**src/rtl/iq_sample_fifo.sv**
```systemverilog
// iq_sample_fifo: first-word-fall-through FIFO for complex (I/Q) sample pairs.
//
// Sits between a sample producer and a downstream datapath that pulls samples.
// The head entry is always visible on OutI/OutQ. When the FIFO is empty these
// outputs are forced to zero.
//
// Parameters:
//   W        width of each of I and Q
//   DEPTH    number of entries (power of two, >= 2)
//   AF_LEVEL occupancy at which AlmostFull asserts (1..DEPTH)
//
// Ports:
//   Clk, ResetN          clock, asynchronous active-low reset
//   PushIn, SampI, SampQ write request and sample pair
//   PullOut              read request, pops the head entry
//   OutI, OutQ           head entry (zero when Empty)
//   Empty, Full          occupancy == 0 / occupancy == DEPTH
//   AlmostFull           occupancy >= AF_LEVEL
//   Count                occupancy, 0..DEPTH
//   ClrErr               clears sticky error state
//   Overflow, Underflow  sticky error flags
//   DropCnt              saturating count of dropped pushes
//
// Optional feature macro: IQ_FIFO_ERR_EN.
//   Defined:   error tracking is live.
//   Undefined: the error outputs are tied to 0, ClrErr is ignored, and no
//              error-tracking flops are built.
module iq_sample_fifo #(
  parameter int unsigned W        = 24,
  parameter int unsigned DEPTH    = 4,
  parameter int unsigned AF_LEVEL = DEPTH - 1
) (
  input  logic                     Clk,
  input  logic                     ResetN,
  input  logic                     PushIn,
  input  logic [W-1:0]             SampI,
  input  logic [W-1:0]             SampQ,
  input  logic                     PullOut,
  output logic [W-1:0]             OutI,
  output logic [W-1:0]             OutQ,
  output logic                     Empty,
  output logic                     Full,
  output logic                     AlmostFull,
  output logic [$clog2(DEPTH):0]   Count,
  input  logic                     ClrErr,
  output logic                     Overflow,
  output logic                     Underflow,
  output logic [7:0]               DropCnt
);

  localparam int unsigned AW = $clog2(DEPTH);
  localparam int unsigned PW = AW + 1;
  localparam int unsigned DW = 2 * W;

  // Each entry stores {Q, I}
  logic [DW-1:0] mem [DEPTH];

  // The extra MSB on each pointer distinguishes full from empty
  logic [PW-1:0] wr_ptr;
  logic [PW-1:0] rd_ptr;

  logic          push_ok;
  logic          pull_ok;
  logic [DW-1:0] head;

  // Status flags are derived from the registered pointers
  assign Empty      = (wr_ptr == rd_ptr);
  assign Full       = (wr_ptr[AW-1:0] == rd_ptr[AW-1:0]) &&
                      (wr_ptr[AW] != rd_ptr[AW]);
  assign Count      = wr_ptr - rd_ptr;
  assign AlmostFull = (Count >= PW'(AF_LEVEL));

  // A pull frees a slot in the same cycle, so a push into a full FIFO is
  // accepted only when a pull accompanies it. A pull into an empty FIFO is
  // ignored, and any push in that cycle is still written.
  assign pull_ok = PullOut && !Empty;
  assign push_ok = PushIn && (!Full || PullOut);

  // Pointer registers
  always_ff @(posedge Clk or negedge ResetN) begin
    if (!ResetN) begin
      wr_ptr <= '0;
      rd_ptr <= '0;
    end else begin
      wr_ptr <= wr_ptr + PW'(push_ok);
      rd_ptr <= rd_ptr + PW'(pull_ok);
    end
  end

  // Sample storage is deliberately not reset
  always_ff @(posedge Clk) begin
    if (push_ok) begin
      mem[wr_ptr[AW-1:0]] <= {SampQ, SampI};
    end
  end

  // Fall-through head, forced to zero while empty
  assign head = Empty ? '0 : mem[rd_ptr[AW-1:0]];
  assign OutI = head[W-1:0];
  assign OutQ = head[DW-1:W];

`ifdef IQ_FIFO_ERR_EN
  logic       ovf_evt;
  logic       unf_evt;
  logic       overflow_q;
  logic       underflow_q;
  logic [7:0] drop_cnt_q;

  assign ovf_evt = PushIn && Full && !PullOut;
  assign unf_evt = PullOut && Empty;

  // Sticky error state. A new error wins over a simultaneous clear.
  always_ff @(posedge Clk or negedge ResetN) begin
    if (!ResetN) begin
      overflow_q  <= 1'b0;
      underflow_q <= 1'b0;
      drop_cnt_q  <= 8'd0;
    end else begin
      if (ovf_evt) begin
        overflow_q <= 1'b1;
      end else if (ClrErr) begin
        overflow_q <= 1'b0;
      end

      if (unf_evt) begin
        underflow_q <= 1'b1;
      end else if (ClrErr) begin
        underflow_q <= 1'b0;
      end

      if (ovf_evt) begin
        if (ClrErr) begin
          drop_cnt_q <= 8'd1;
        end else if (drop_cnt_q != 8'hFF) begin
          drop_cnt_q <= drop_cnt_q + 8'd1;
        end
      end else if (ClrErr) begin
        drop_cnt_q <= 8'd0;
      end
    end
  end

  assign Overflow  = overflow_q;
  assign Underflow = underflow_q;
  assign DropCnt   = drop_cnt_q;
`else
  // Error tracking is compiled out, so ClrErr has no effect
  logic unused_clr_err;
  assign unused_clr_err = ClrErr;

  assign Overflow  = 1'b0;
  assign Underflow = 1'b0;
  assign DropCnt   = 8'd0;
`endif

endmodule

```
**config.mk**
```make
export PLATFORM = asap7
export DESIGN_NAME = iq_sample_fifo
export DESIGN_NICKNAME = d
export VERILOG_FILES = /design/src/rtl/iq_sample_fifo.sv
export SDC_FILE = /design/constraint.sdc
export NUM_CORES = 1
export LEC_CHECK = 0
export BUFFER_PORTS_ARGS = -buffer_cell BUFx2_ASAP7_75t_R
export CAP_MARGIN = 10
export CORE_MARGIN = 1
export CORE_UTILIZATION = 64
export CORNER = WC
export DETAILED_ROUTE_END_ITERATION = 7
export PLACE_DENSITY = 0.87
export SLEW_MARGIN = 40
export SYNTH_ARGS = -nofsm -noshare
export SYNTH_HDL_FRONTEND = slang
export SYNTH_SLANG_ARGS = --single-unit
```
**constraint.sdc**
```tcl
# times in ps, capacitances in fF
create_clock -name Clk -period 1230 [get_ports Clk]
set_input_delay 61.5 -clock Clk [delete_from_list [all_inputs] [get_ports Clk]]
set_output_delay 61.5 -clock Clk [all_outputs]
set_load 2 [all_outputs]
```
; Word-level counts from Yosys, hierarchy flattened
; Memories as Yosys holds them, arrays and structs flattened.
; Index checks and enable logic that the tools add are counted.
[totals]
register_bits = 6
ramBits = 192
n_memories = 1
latchBits = 0
elab_cells = 19
out_inout_bits = 64
rom_bits = 0
inputBits = 53
[classes]
shift = 0
bitwise = 0
div_mod_pow = 0
muxes = 3
n_lt_le_gt_ge = 1
reduce_logical = 6
add_sub_neg = 3
mul = 0
n_eq_ne = 3
[mem_list]
columns = memory, depth, word_bits, rd, rd_ports_with_merged_regs, wr, line
row1 = mem, 4, 48, 1, 0, 1, 56  ; logic [DW-1:0] mem [DEPTH];
[op_table]
columns = operator, n
row1 = 48-bit 2-to-1 mux, 1
row2 = 3-bit by 1-bit adder with 3-bit output, 2
row3 = 3-bit equality test, 1
row4 = 3-bit by 2-bit greater-or-equal comparator with 1-bit output (second input constant), 1
row5 = 1-bit logical AND, 3
row6 = 3-bit subtractor, 1
row7 = 2-bit equality test, 1
row8 = 1-bit logical NOT, 2
row9 = 1-bit 2-to-1 mux, 2
row10 = 1-bit logical OR, 1
row11 = 1-bit != test, 1

; Depth between registers and ports, before layout
; Gate-level depths: netlist of the first run.
[depth]
ltp_word = 7
mapped_depth = 9
depth_no_buf = 5

; Worst setup path before layout of the first run
; No wires, ideal clock.
[synth_path]
path_type = register to output
start = register rd_ptr[0]
end = output AlmostFull
t_required_ps = 1168.5
stages_incl_launch_ff = 8
arrival_ps = 404.7
slack_ps = 763.8
path_buffers = 2
path_cell_list = DFFASRHQNx1 -> BUFx6f -> BUFx2 -> INVx1 -> NAND2x1 -> FAx1 -> XNOR2x2 -> AO21x1
[synth_via]
elab_chain_len = 2
[synth_lines]
columns = element, line
row1 = from (decl), 60  ; logic [PW-1:0] rd_ptr;
row2 = from (signal assigned), 86  ; rd_ptr <= rd_ptr + PW'(pull_ok);
row3 = 3-bit subtractor, 70  ; assign Count = wr_ptr - rd_ptr;
row4 = net Count[2], 44  ; output logic [$clog2(DEPTH):0] Count,
row5 = 3-bit by 2-bit greater-or-equal comparator with 1-bit output, 71  ; assign AlmostFull = (Count >= PW'(AF_LEVEL));
row6 = to (decl), 43  ; output logic AlmostFull,
; The timed path passes the listed nets, and every way through them passes these cells.

; Worst setup path in the final report of the first run
[layout_path]
start = register rd_ptr[1]
end = output OutQ[12]
[layout_via]
elab_chain_len = 2
word_cells_on_any_way = 3
cone_classes = eq/ne: 1 / mux: 1 / memory: 1
[layout_lines]
columns = element, line
row1 = memory 4 x 48 bit or 3-bit equality test (tied branches), n/a
row2 = 48-bit 2-to-1 mux (*), 98  ; assign head = Empty ? '0 : mem[rd_ptr[AW-1:0]];
row3 = to (decl), 40  ; output logic [W-1:0] OutQ,
; Mark *: on every way between the ends. The rest lies on a longest branch, timed or not.

==> results.json, run 1 <==
{
  "pin_count": 117,
  "synth-seq-cells": 198,
  "design.core.area_sq_um": 215.7,
  "post_synth.cell_area_avg_sq_um": 0.1315,
  "detail_route.first_pass.iterations": 4,
  "max_slew.worst_pin.slew_ps": 196.0,
  "grt_first_pass_wirelength_microns": 4545,
  "synth_most_common_cell": "DFFHQNx1_ASAP7_75t_R",
  "design.final.nets": 1316,
  "setup_tns_ps": 0,
  "worstSetupStartpointType": "register",
  "overflow": 0,
  "worst_setup_hold_path_clk_slew_ps": 26,
  "syn-instance-count": 1071,
  "final_antenna_net_count": 0,
  "worstSkewPairLatency_ps": 126,
  "grt_max_degree": 103,
  "synthDominantCellAreaShare": 0.3977,
  "synth_cell_types": 27,
  "total_of_fill_cells_in_the_finished_design": 958,
  "proportion_of_layout_cells_with_a_drive_suffix_above_1": 0.4463,
  "fin_skew_ps": 8.363,
  "netlist_top_cells_area": "DFFHQNx1_ASAP7_75t_R 40%, AOI21x1_ASAP7_75t_R 12%, OA211x2_ASAP7_75t_R 8.0%",
  "outcome": "finished clean",
  "cts.htree.levels": 4,
  "post_drt_via_cell_ratio": 7.462,
  "dieWidth_microns": 16.83,
  "finalSetupViolCount": 0,
  "die_height_microns": 16.83,
  "syn2layout_area_growth_pct": 16.52,
  "buffer_ports.inserted": 105,
  "report.final.hold_viol_count": 0,
  "grt_setup_unrepaired": "false",
  "tritoncts": "done",
  "timing.setup.critical_path_class": "register to output pin",
  "timing.critical_path.to_type": "output pin",
  "number_of_buffers_created_by_cts": 17,
  "detail_route.wl_per_cell_microns": 2.106,
  "worstHoldPathType": "primary input to register",
  "yosys-top-cells-count": "192 x DFFHQNx1_ASAP7_75t_R, 143 x AOI21x1_ASAP7_75t_R, 104 x INVx1_ASAP7_75t_R",
  "power.leakage_nw": 1895,
  "cp_max_fo": 42,
  "power.density_cell_area_nw_per_um2": 6385,
  "drv.max_cap_violation_count": 0,
  "number_of_global_route_vias_before_repair": 9345,
  "drc": 0,
  "yosys_warnings": 1,
  "fin_crit_ps": 768.6,
  "synth_seq_area_share": 0.4138,
  "pre_cts_ws_ps": 608.5,
  "cp_data_required_time_ps": 1169,
  "crit_path_arrival_time_ps": 707,
  "fmax_mhz": 1301,
  "post-synth-top-area-cell": "DFFHQNx1_ASAP7_75t_R",
  "ctsLongestPathBuffers": 2,
  "finalMaxSlewViolations": 0,
  "all_layer_gr_usage": 0.1228,
  "die_area_sq_um": 283.3,
  "n_antenna_cell": 0,
  "ys_dominant_reg_cell": "DFFHQNx1_ASAP7_75t_R",
  "post-dp-hpwl_microns": 1594,
  "fin_total_pwr_mw": 1.047,
  "final_setup_margin_ps": 461.4,
  "vias": 10320,
  "relSlewSlack": 0.3874,
  "dr.first_iter.drc_count": 240,
  "period_share": 0.6249,
  "gp_routability_congestion": 0.5507,
  "row_count": 54,
  "syn_area_sq_um": 140.8,
  "clock-sinks": 198,
  "cts_resized": 0,
  "cts_root_buf": "BUFx4_ASAP7_75t_R",
  "ir_drop_uv": 2400,
  "start_util": 0.6526,
  "ys_async_sr_fraction": 0.03030,
  "route.final.wire_length_microns": 2912
}
[critical path, stage by stage (launching register included)]
cell and delay [ps]:
DFFASRHQNx1_ASAP7_75t_R 157, BUFx3_ASAP7_75t_R 116, INVx3_ASAP7_75t_R 74, BUFx6f_ASAP7_75t_R 55, BUFx6f_ASAP7_75t_R 39, OA211x2_ASAP7_75t_R 61, OA21x2_ASAP7_75t_R 40, BUFx2_ASAP7_75t_R 35
[repair_timing]
action	CTS	global route
hold endpoints to repair	152	37
hold buffers	100	25
setup buffers	0	0
[registers in the layout (all words and copies together), names as in the netlist]
signal,flops
mem,192
rd_ptr,3
wr_ptr,3
[placed cells by master, fill, tap and decap left out, types with 3 or more instances in the layout]
cell type and n:
AND2x4_ASAP7_75t_R 3, BUFx6f_ASAP7_75t_R 11, DFFHQNx1_ASAP7_75t_R 192, BUFx24_ASAP7_75t_R 4, AOI21x1_ASAP7_75t_R 143, INVx3_ASAP7_75t_R 4, BUFx2_ASAP7_75t_R 235, DFFASRHQNx1_ASAP7_75t_R 6
BUFx5_ASAP7_75t_R 3, BUFx16f_ASAP7_75t_R 8, TIELOx1_ASAP7_75t_R 10, AO21x1_ASAP7_75t_R 83, AO21x2_ASAP7_75t_R 62, OA211x2_ASAP7_75t_R 96, INVx1_ASAP7_75t_R 103, BUFx10_ASAP7_75t_R 20
OA21x2_ASAP7_75t_R 99, OR3x1_ASAP7_75t_R 50, XNOR2x2_ASAP7_75t_R 6, BUFx3_ASAP7_75t_R 9, TIEHIx1_ASAP7_75t_R 6, NOR2x1_ASAP7_75t_R 3, AND3x1_ASAP7_75t_R 6, NAND2x1_ASAP7_75t_R 98
[area by class of cell]
class / instances / area [sq um] / share of cell area
multi-input combinational: 657 / 67.88 / 0.4138
timing repair buffer: 267 / 23.20 / 0.1414
tap: 108 / 3.149 / 0.01920
sequential: 198 / 58.26 / 0.3552
tie: 16 / 0.6998 / 0.004266
clock buffer: 27 / 5.715 / 0.03484
inverter: 105 / 4.651 / 0.02835
clock inverter: 5 / 0.4811 / 0.002933
[routing by layer]
layer | GRT usage | wire (microns) | vias up
M7 | 0 | 0 | -
M6 | 0 | 0 | 0
M5 | 0.02382 | 60 | 0
M4 | 0.03491 | 369 | 77
M3 | 0.2538 | 1486 | 689
M2 | 0.2837 | 996 | 5544
M1 | - | - | 4010
[stage by stage]
| stage | instance area [sq um] | util | hold slack [ps] | std cells |
|---|---|---|---|---|
| 3_3_place_gp | 143.6 | 0.6656 | 60.54 | 1202 |
| 4_1_cts | 159.0 | 0.7368 | 0.07959 | 1346 |
| 6_report | 164.0 | 0.7604 | 5.513 | 1383 |
| 2_1_floorplan | 141.4 | - | 33.25 | 1085 |
| 3_5_place_dp | 145.5 | 0.6743 | 61.13 | 1214 |
| 5_1_grt | 164.0 | 0.7604 | 0.01761 | 1383 |
[logic make-up (layout without fill, tap and decap cells)]
| kind of cell | Yosys count | in the layout | synth area share |
|---|---|---|---|
| AND/OR/NAND/NOR | 163 | 163 | 0.1028 |
| XOR/XNOR | 10 | 10 | 0.01160 |
| AO/OA/AOI/OAI | 483 | 483 | 0.3663 |
| buffers and inverters | 214 | 404 | 0.1034 |
| adder cells (fa/ha/maj) | 1 | 1 | 0.001450 |
| flip-flops | 198 | 198 | 0.4138 |
| other | 2 | 16 | 0.0006214 |
[final timing paths]
kind                            start          to  slack, ps  cells past startpoint
max in group asynchronous      ResetN   rd_ptr[2]       1173                      5
hold / removal              SampI[14]  mem[2][14]          6                      3
setup reg to reg            rd_ptr[1]   wr_ptr[2]        596                      5
min in group asynchronous      ResetN   wr_ptr[1]         26                      5
hold reg to reg            mem[3][41]  mem[3][41]        101                      2
setup / recovery            rd_ptr[1]    OutQ[12]        461                      7
[power by group]
group	leakage [nW]	internal (mW)	switching [mW]
Sequential	607	0.296	0.0545
Clock	127	0.0782	0.0545
Combinational	1160	0.300	0.262
Note: power is estimated with default switching activity, not from simulation.
==> inputs of run 2 (changes only) <==
--- a/config.mk
+++ b/config.mk
@@ -8,10 +8,10 @@
 export BUFFER_PORTS_ARGS = -buffer_cell BUFx2_ASAP7_75t_R
 export CAP_MARGIN = 10
 export CORE_MARGIN = 1
-export CORE_UTILIZATION = 64
+export CORE_UTILIZATION = 59
 export CORNER = WC
 export DETAILED_ROUTE_END_ITERATION = 7
-export PLACE_DENSITY = 0.87
+export PLACE_DENSITY = 0.82
 export SLEW_MARGIN = 40
 export SYNTH_ARGS = -nofsm -noshare
 export SYNTH_HDL_FRONTEND = slang
==> constraint.sdc (replaced) <==
# times in ps, capacitances in fF
create_clock -name Clk -period 730 [get_ports Clk]
set_input_delay 36.5 -clock Clk [delete_from_list [all_inputs] [get_ports Clk]]
set_output_delay 36.5 -clock Clk [all_outputs]
set_load 2 [all_outputs]
==> results.json, run 2 (synthesis gave the netlist of run 1 again) <==
{
  "outcome": "finished clean",
  "buffer_ports.inserted": 105,
  "cp_data_required_time_ps": 694,
  "dr.first_iter.drc_count": 235,
  "die_height_microns": 17.45,
  "number_of_global_route_vias_before_repair": 9582,
  "proportion_of_layout_cells_with_a_drive_suffix_above_1": 0.4619,
  "final_antenna_net_count": 0,
  "timing.setup.critical_path_class": "register to output pin",
  "dieWidth_microns": 17.45,
  "number_of_buffers_created_by_cts": 17,
  "maxUsedRoutingLayer": "M5",
  "timing.critical_path.to_type": "output pin",
  "pin_count": 117,
  "fin_crit_ps": 665.8,
  "route.final.wire_length_microns": 2935,
  "dpl.cell_count": 1223,
  "vias": 10500,
  "stdcell_count": 1424,
  "routed_m4_length_microns": 323,
  "grt_setup_unrepaired": "false",
  "all_layer_gr_usage": 0.1159,
  "ir_drop_uv": 3879,
  "design.core.area_sq_um": 232.7,
  "overflow": 0,
  "power.leakage_nw": 1889,
  "fin_skew_ps": 9.012,
  "cts_resized": 0,
  "fmax_mhz": 1502,
  "largest_reg_flops": 192,
  "setup_tns_ps": 0,
  "period_share": 0.9121,
  "worstHoldPathType": "primary input to register",
  "report.final.hold_viol_count": 0,
  "drc": 0,
  "row_count": 56,
  "worst_setup_hold_path_clk_slew_ps": 26,
  "detail_route.wl_per_cell_microns": 2.061,
  "cts_root_buf": "BUFx4_ASAP7_75t_R",
  "worst_r2r_startpoint": "wr_ptr[0]",
  "relSlewSlack": 0.4248,
  "syn2layout_area_growth_pct": 17.60,
  "power.density_cell_area_nw_per_um2": 10500,
  "finalCoreUtilization": 0.7115,
  "m3_wirelength_microns": 1515,
  "grt_first_pass_wirelength_microns": 4602,
  "gp_routability_congestion": 0.5493,
  "clock-sinks": 198,
  "cts.htree.levels": 4,
  "start_util": 0.6050,
  "grt_max_degree": 107,
  "layout_common_cells": "275 x BUFx2_ASAP7_75t_R, 192 x DFFHQNx1_ASAP7_75t_R, 143 x AOI21x1_ASAP7_75t_R",
  "drv.max_cap_violation_count": 0,
  "cp_max_fo": 23,
  "post_drt_via_cell_ratio": 7.374,
  "finalMaxSlewViolations": 0,
  "detail_route.first_pass.iterations": 4,
  "min_from": "PullOut",
  "tritoncts": "done",
  "leading_cell_type_in_the_layout_fill_and_taps_excluded": "BUFx2_ASAP7_75t_R",
  "max_slew.worst_pin.slew_ps": 184.1,
  "ctsLongestPathBuffers": 2,
  "design.final.nets": 1354,
  "wirelength_m2_microns": 1032,
  "die_area_sq_um": 304.4,
  "post-dp-hpwl_microns": 1659,
  "finalSetupViolCount": 0,
  "n_antenna_cell": 0,
  "crit_start": "wr_ptr[0]",
  "worstSetupStartpointType": "register",
  "worstSkewPairLatency_ps": 126,
  "crit_path_arrival_time_ps": 629
}
-- run 2: changes by cell type in the layout (fill, tap and decap cells not counted), sizes merged --
cell     change
INV          +1
CKINVDC      +1
BUF         +35
-- run 2: where the power goes --
group | switching (mW) | internal, mW
Clock | 0.0925 | 0.100
Combinational | 0.444 | 0.512
Sequential | 0.0896 | 0.498
Total | 0.626 | 1.11
-- run 2: per-stage QoR --
step	setup WS, ps	hold slack (ps)	total power, mW	cell area [sq um]
floorplan	285.8	8.252	1.352	141.4
global placement	186.5	35.06	1.485	144.3
detailed placement	188.7	35.19	1.509	146.3
CTS	65.61	0.02925	1.718	161.4
global route	44.54	0.2137	1.799	165.6
finish	64.18	2.705	1.739	165.6
-- run 2: layout make-up --
class,instances,area [sq um]
clock buffer,24,4.403
clock inverter,7,0.9040
fill,1150,67.14
inverter,105,4.636
multi-input combinational,657,67.88
sequential,198,58.26
tap,112,3.266
tie,16,0.6998
timing repair buffer,305,25.50
-- run 2: path summary, 6_finish.rpt --
path,endpoint,slack [ps],depth (start not counted)
worst min-delay path,rd_ptr[0],3,4
worst max register to register,mem[1][23],159,9
max in group asynchronous,wr_ptr[2],679,6
min in group asynchronous,rd_ptr[0],19,6
worst min register to register,mem[1][34],100,2
worst max-delay path,OutQ[3],64,6
-- run 2: layer usage --
| metal | track usage | vias up |
|---|---|---|
| M7 | 0 | - |
| M6 | 0 | 0 |
| M5 | 0.02327 | 0 |
| M4 | 0.02831 | 74 |
| M3 | 0.2491 | 634 |
| M2 | 0.2600 | 5708 |
| M1 | - | 4084 |
-- run 2: worst max-delay path: stages, from the launching register on --
cell and delay (ps):
DFFASRHQNx1_ASAP7_75t_R 134, XNOR2x1_ASAP7_75t_R 60, INVx3_ASAP7_75t_R 25, OR3x1_ASAP7_75t_R 96, BUFx3_ASAP7_75t_R 98, OA21x2_ASAP7_75t_R 52, BUFx2_ASAP7_75t_R 34
-- run 2: what timing repair did --
action / in CTS / in global routing
hold buffers: 134 / 28
hold endpoints to repair: 203 / 53
setup buffers: 0 / 0
==> inputs of run 3 (changes only) <==
--- a/config.mk
+++ b/config.mk
@@ -8,10 +8,10 @@
 export BUFFER_PORTS_ARGS = -buffer_cell BUFx2_ASAP7_75t_R
 export CAP_MARGIN = 10
 export CORE_MARGIN = 1
-export CORE_UTILIZATION = 59
+export CORE_UTILIZATION = 64
 export CORNER = WC
 export DETAILED_ROUTE_END_ITERATION = 7
-export PLACE_DENSITY = 0.82
+export PLACE_DENSITY = 0.87
 export SLEW_MARGIN = 40
 export SYNTH_ARGS = -nofsm -noshare
 export SYNTH_HDL_FRONTEND = slang
==> constraint.sdc (replaced) <==
# times in ps, capacitances in fF
create_clock -name Clk -period 860 [get_ports Clk]
set_input_delay 43 -clock Clk [delete_from_list [all_inputs] [get_ports Clk]]
set_output_delay 43 -clock Clk [all_outputs]
set_load 2 [all_outputs]
==> results.json, run 3 (synthesis gave the netlist of run 1 again) <==
{
  "grt_first_pass_wirelength_microns": 4586,
  "relSlewSlack": 0.4484,
  "design.core.area_sq_um": 215.7,
  "max_slew.worst_pin.slew_ps": 176.5,
  "worstHoldPathType": "primary input to register",
  "period_share": 0.7388,
  "drv.max_cap_violation_count": 0,
  "pin_count": 117,
  "route.final.wire_length_microns": 2883,
  "die_height_microns": 16.83,
  "detail_route.wl_per_cell_microns": 2.109,
  "syn2layout_area_growth_pct": 15.32,
  "final_antenna_net_count": 0,
  "ir_drop_uv": 3095,
  "fin_skew_ps": 7.018,
  "drc": 0,
  "cts_resized": 0,
  "dpl.cell_count": 1225,
  "proportion_of_layout_cells_with_a_drive_suffix_above_1": 0.4392,
  "fin_crit_ps": 635.4,
  "clock-sinks": 198,
  "finalMaxSlewViolations": 0,
  "grt_max_degree": 99,
  "start_util": 0.6526,
  "tritoncts": "done",
  "post_drt_via_cell_ratio": 7.604,
  "worst_r2r_startpoint": "rd_ptr[1]",
  "die_area_sq_um": 283.3,
  "power.density_cell_area_nw_per_um2": 9074,
  "timing.setup.critical_path_class": "register to output pin",
  "row_count": 54,
  "all_layer_gr_usage": 0.1244,
  "detail_route.first_pass.iterations": 4,
  "number_of_buffers_created_by_cts": 17,
  "worstSetupStartpointType": "register",
  "cp_data_required_time_ps": 817,
  "vias": 10390,
  "number_of_global_route_vias_before_repair": 9424,
  "stdcell_count": 1367,
  "post-dp-hpwl_microns": 1653,
  "ctsLongestPathBuffers": 2,
  "worstSkewPairLatency_ps": 125,
  "report.final.hold_viol_count": 0,
  "largest_reg_flops": 192,
  "timing.critical_path.to_type": "output pin",
  "min_from": "SampI[2]",
  "layout_common_cells": "218 x BUFx2_ASAP7_75t_R, 192 x DFFHQNx1_ASAP7_75t_R, 143 x AOI21x1_ASAP7_75t_R",
  "design.final.nets": 1302,
  "leading_cell_type_in_the_layout_fill_and_taps_excluded": "BUFx2_ASAP7_75t_R",
  "setup_tns_ps": 0,
  "crit_path_arrival_time_ps": 592,
  "power.leakage_nw": 1863,
  "grt_setup_unrepaired": "false",
  "outcome": "finished clean",
  "n_antenna_cell": 0,
  "dieWidth_microns": 16.83,
  "gp_routability_congestion": 0.5484,
  "cp_max_fo": 36,
  "buffer_ports.inserted": 105,
  "total_of_fill_cells_in_the_finished_design": 1016,
  "cts_root_buf": "BUFx4_ASAP7_75t_R",
  "cts.htree.levels": 4,
  "fmax_mhz": 1574,
  "crit_start": "rd_ptr[1]",
  "worst_setup_hold_path_clk_slew_ps": 27,
  "fin_worst_hold_slack_ps": 6.137,
  "finalSetupViolCount": 0,
  "overflow": 0,
  "dr.first_iter.drc_count": 286
}
==> run 3: cell types whose count changed in the layout (fill, tap and decap cells not counted), moves of 2 or more <==
| cell | change |
|---|---|
| BUFx2_ASAP7_75t_R | -57 |
| BUFx3_ASAP7_75t_R | +5 |
| BUFx16f_ASAP7_75t_R | -3 |
| BUFx12f_ASAP7_75t_R | +2 |
| BUFx24_ASAP7_75t_R | +2 |
| BUFx4f_ASAP7_75t_R | -2 |
| BUFx5_ASAP7_75t_R | -2 |
==> run 3: report_power, final <==
| group | internal (mW) | switching [mW] | leakage, nW |
|---|---|---|---|
| logic | 0.429 | 0.374 | 1150 |
| clock network | 0.0908 | 0.0772 | 106 |
| registers | 0.423 | 0.0775 | 607 |
==> run 3: critical path: stages, from the launching register on <==
cell                     delay (ps)
DFFASRHQNx1_ASAP7_75t_R         152
XOR2x2_ASAP7_75t_R               71
OR3x1_ASAP7_75t_R                73
BUFx5_ASAP7_75t_R                80
OA21x2_ASAP7_75t_R               46
BUFx2_ASAP7_75t_R                34
==> run 3: area by class of cell <==
cell class	instances	area (sq um)	area share
timing repair buffer	253	22.03	0.1357
clock buffer	23	4.607	0.02838
inverter	105	4.636	0.02856
multi-input combinational	657	67.88	0.4181
sequential	198	58.26	0.3589
tap	108	3.149	0.01940
clock inverter	7	1.079	0.006646
tie	16	0.6998	0.004311
==> run 3: final timing paths <==
check	depth (start not counted)	endpoint	slack, ps
setup / recovery	5	OutI[4]	225
hold / removal	4	mem[0][2]	6
setup reg to reg	7	mem[0][47]	285
hold reg to reg	2	mem[1][20]	100
max in group asynchronous	5	rd_ptr[2]	823
min in group asynchronous	5	wr_ptr[1]	7
==> run 3: what timing repair did <==
item / in CTS / in global routing
endpoints found under the hold margin: 203 / 1
hold buffers: 103 / 1
setup buffers: 0 / 0
==> run 3: metal layers <==
layer / global-route usage / routed length [microns]
M2: 0.2850 / 963
M3: 0.2586 / 1457
M4: 0.03020 / 383
M5: 0.03013 / 78
M6: 0 / 0
M7: 0 / 0
==> run 3: metrics by stage <==
step           worst slack [ps]  utilization  cell area (sq um)  power (mW)
4_1_cts                   229.2       0.7407              159.8       1.452
3_5_place_dp              316.7       0.6796              146.6       1.283
6_report                  224.6       0.7526              162.3       1.473
2_1_floorplan             412.3            -              141.4       1.148
5_1_grt                   208.3       0.7526              162.3       1.524
3_3_place_gp              282.3       0.6669              143.9       1.258
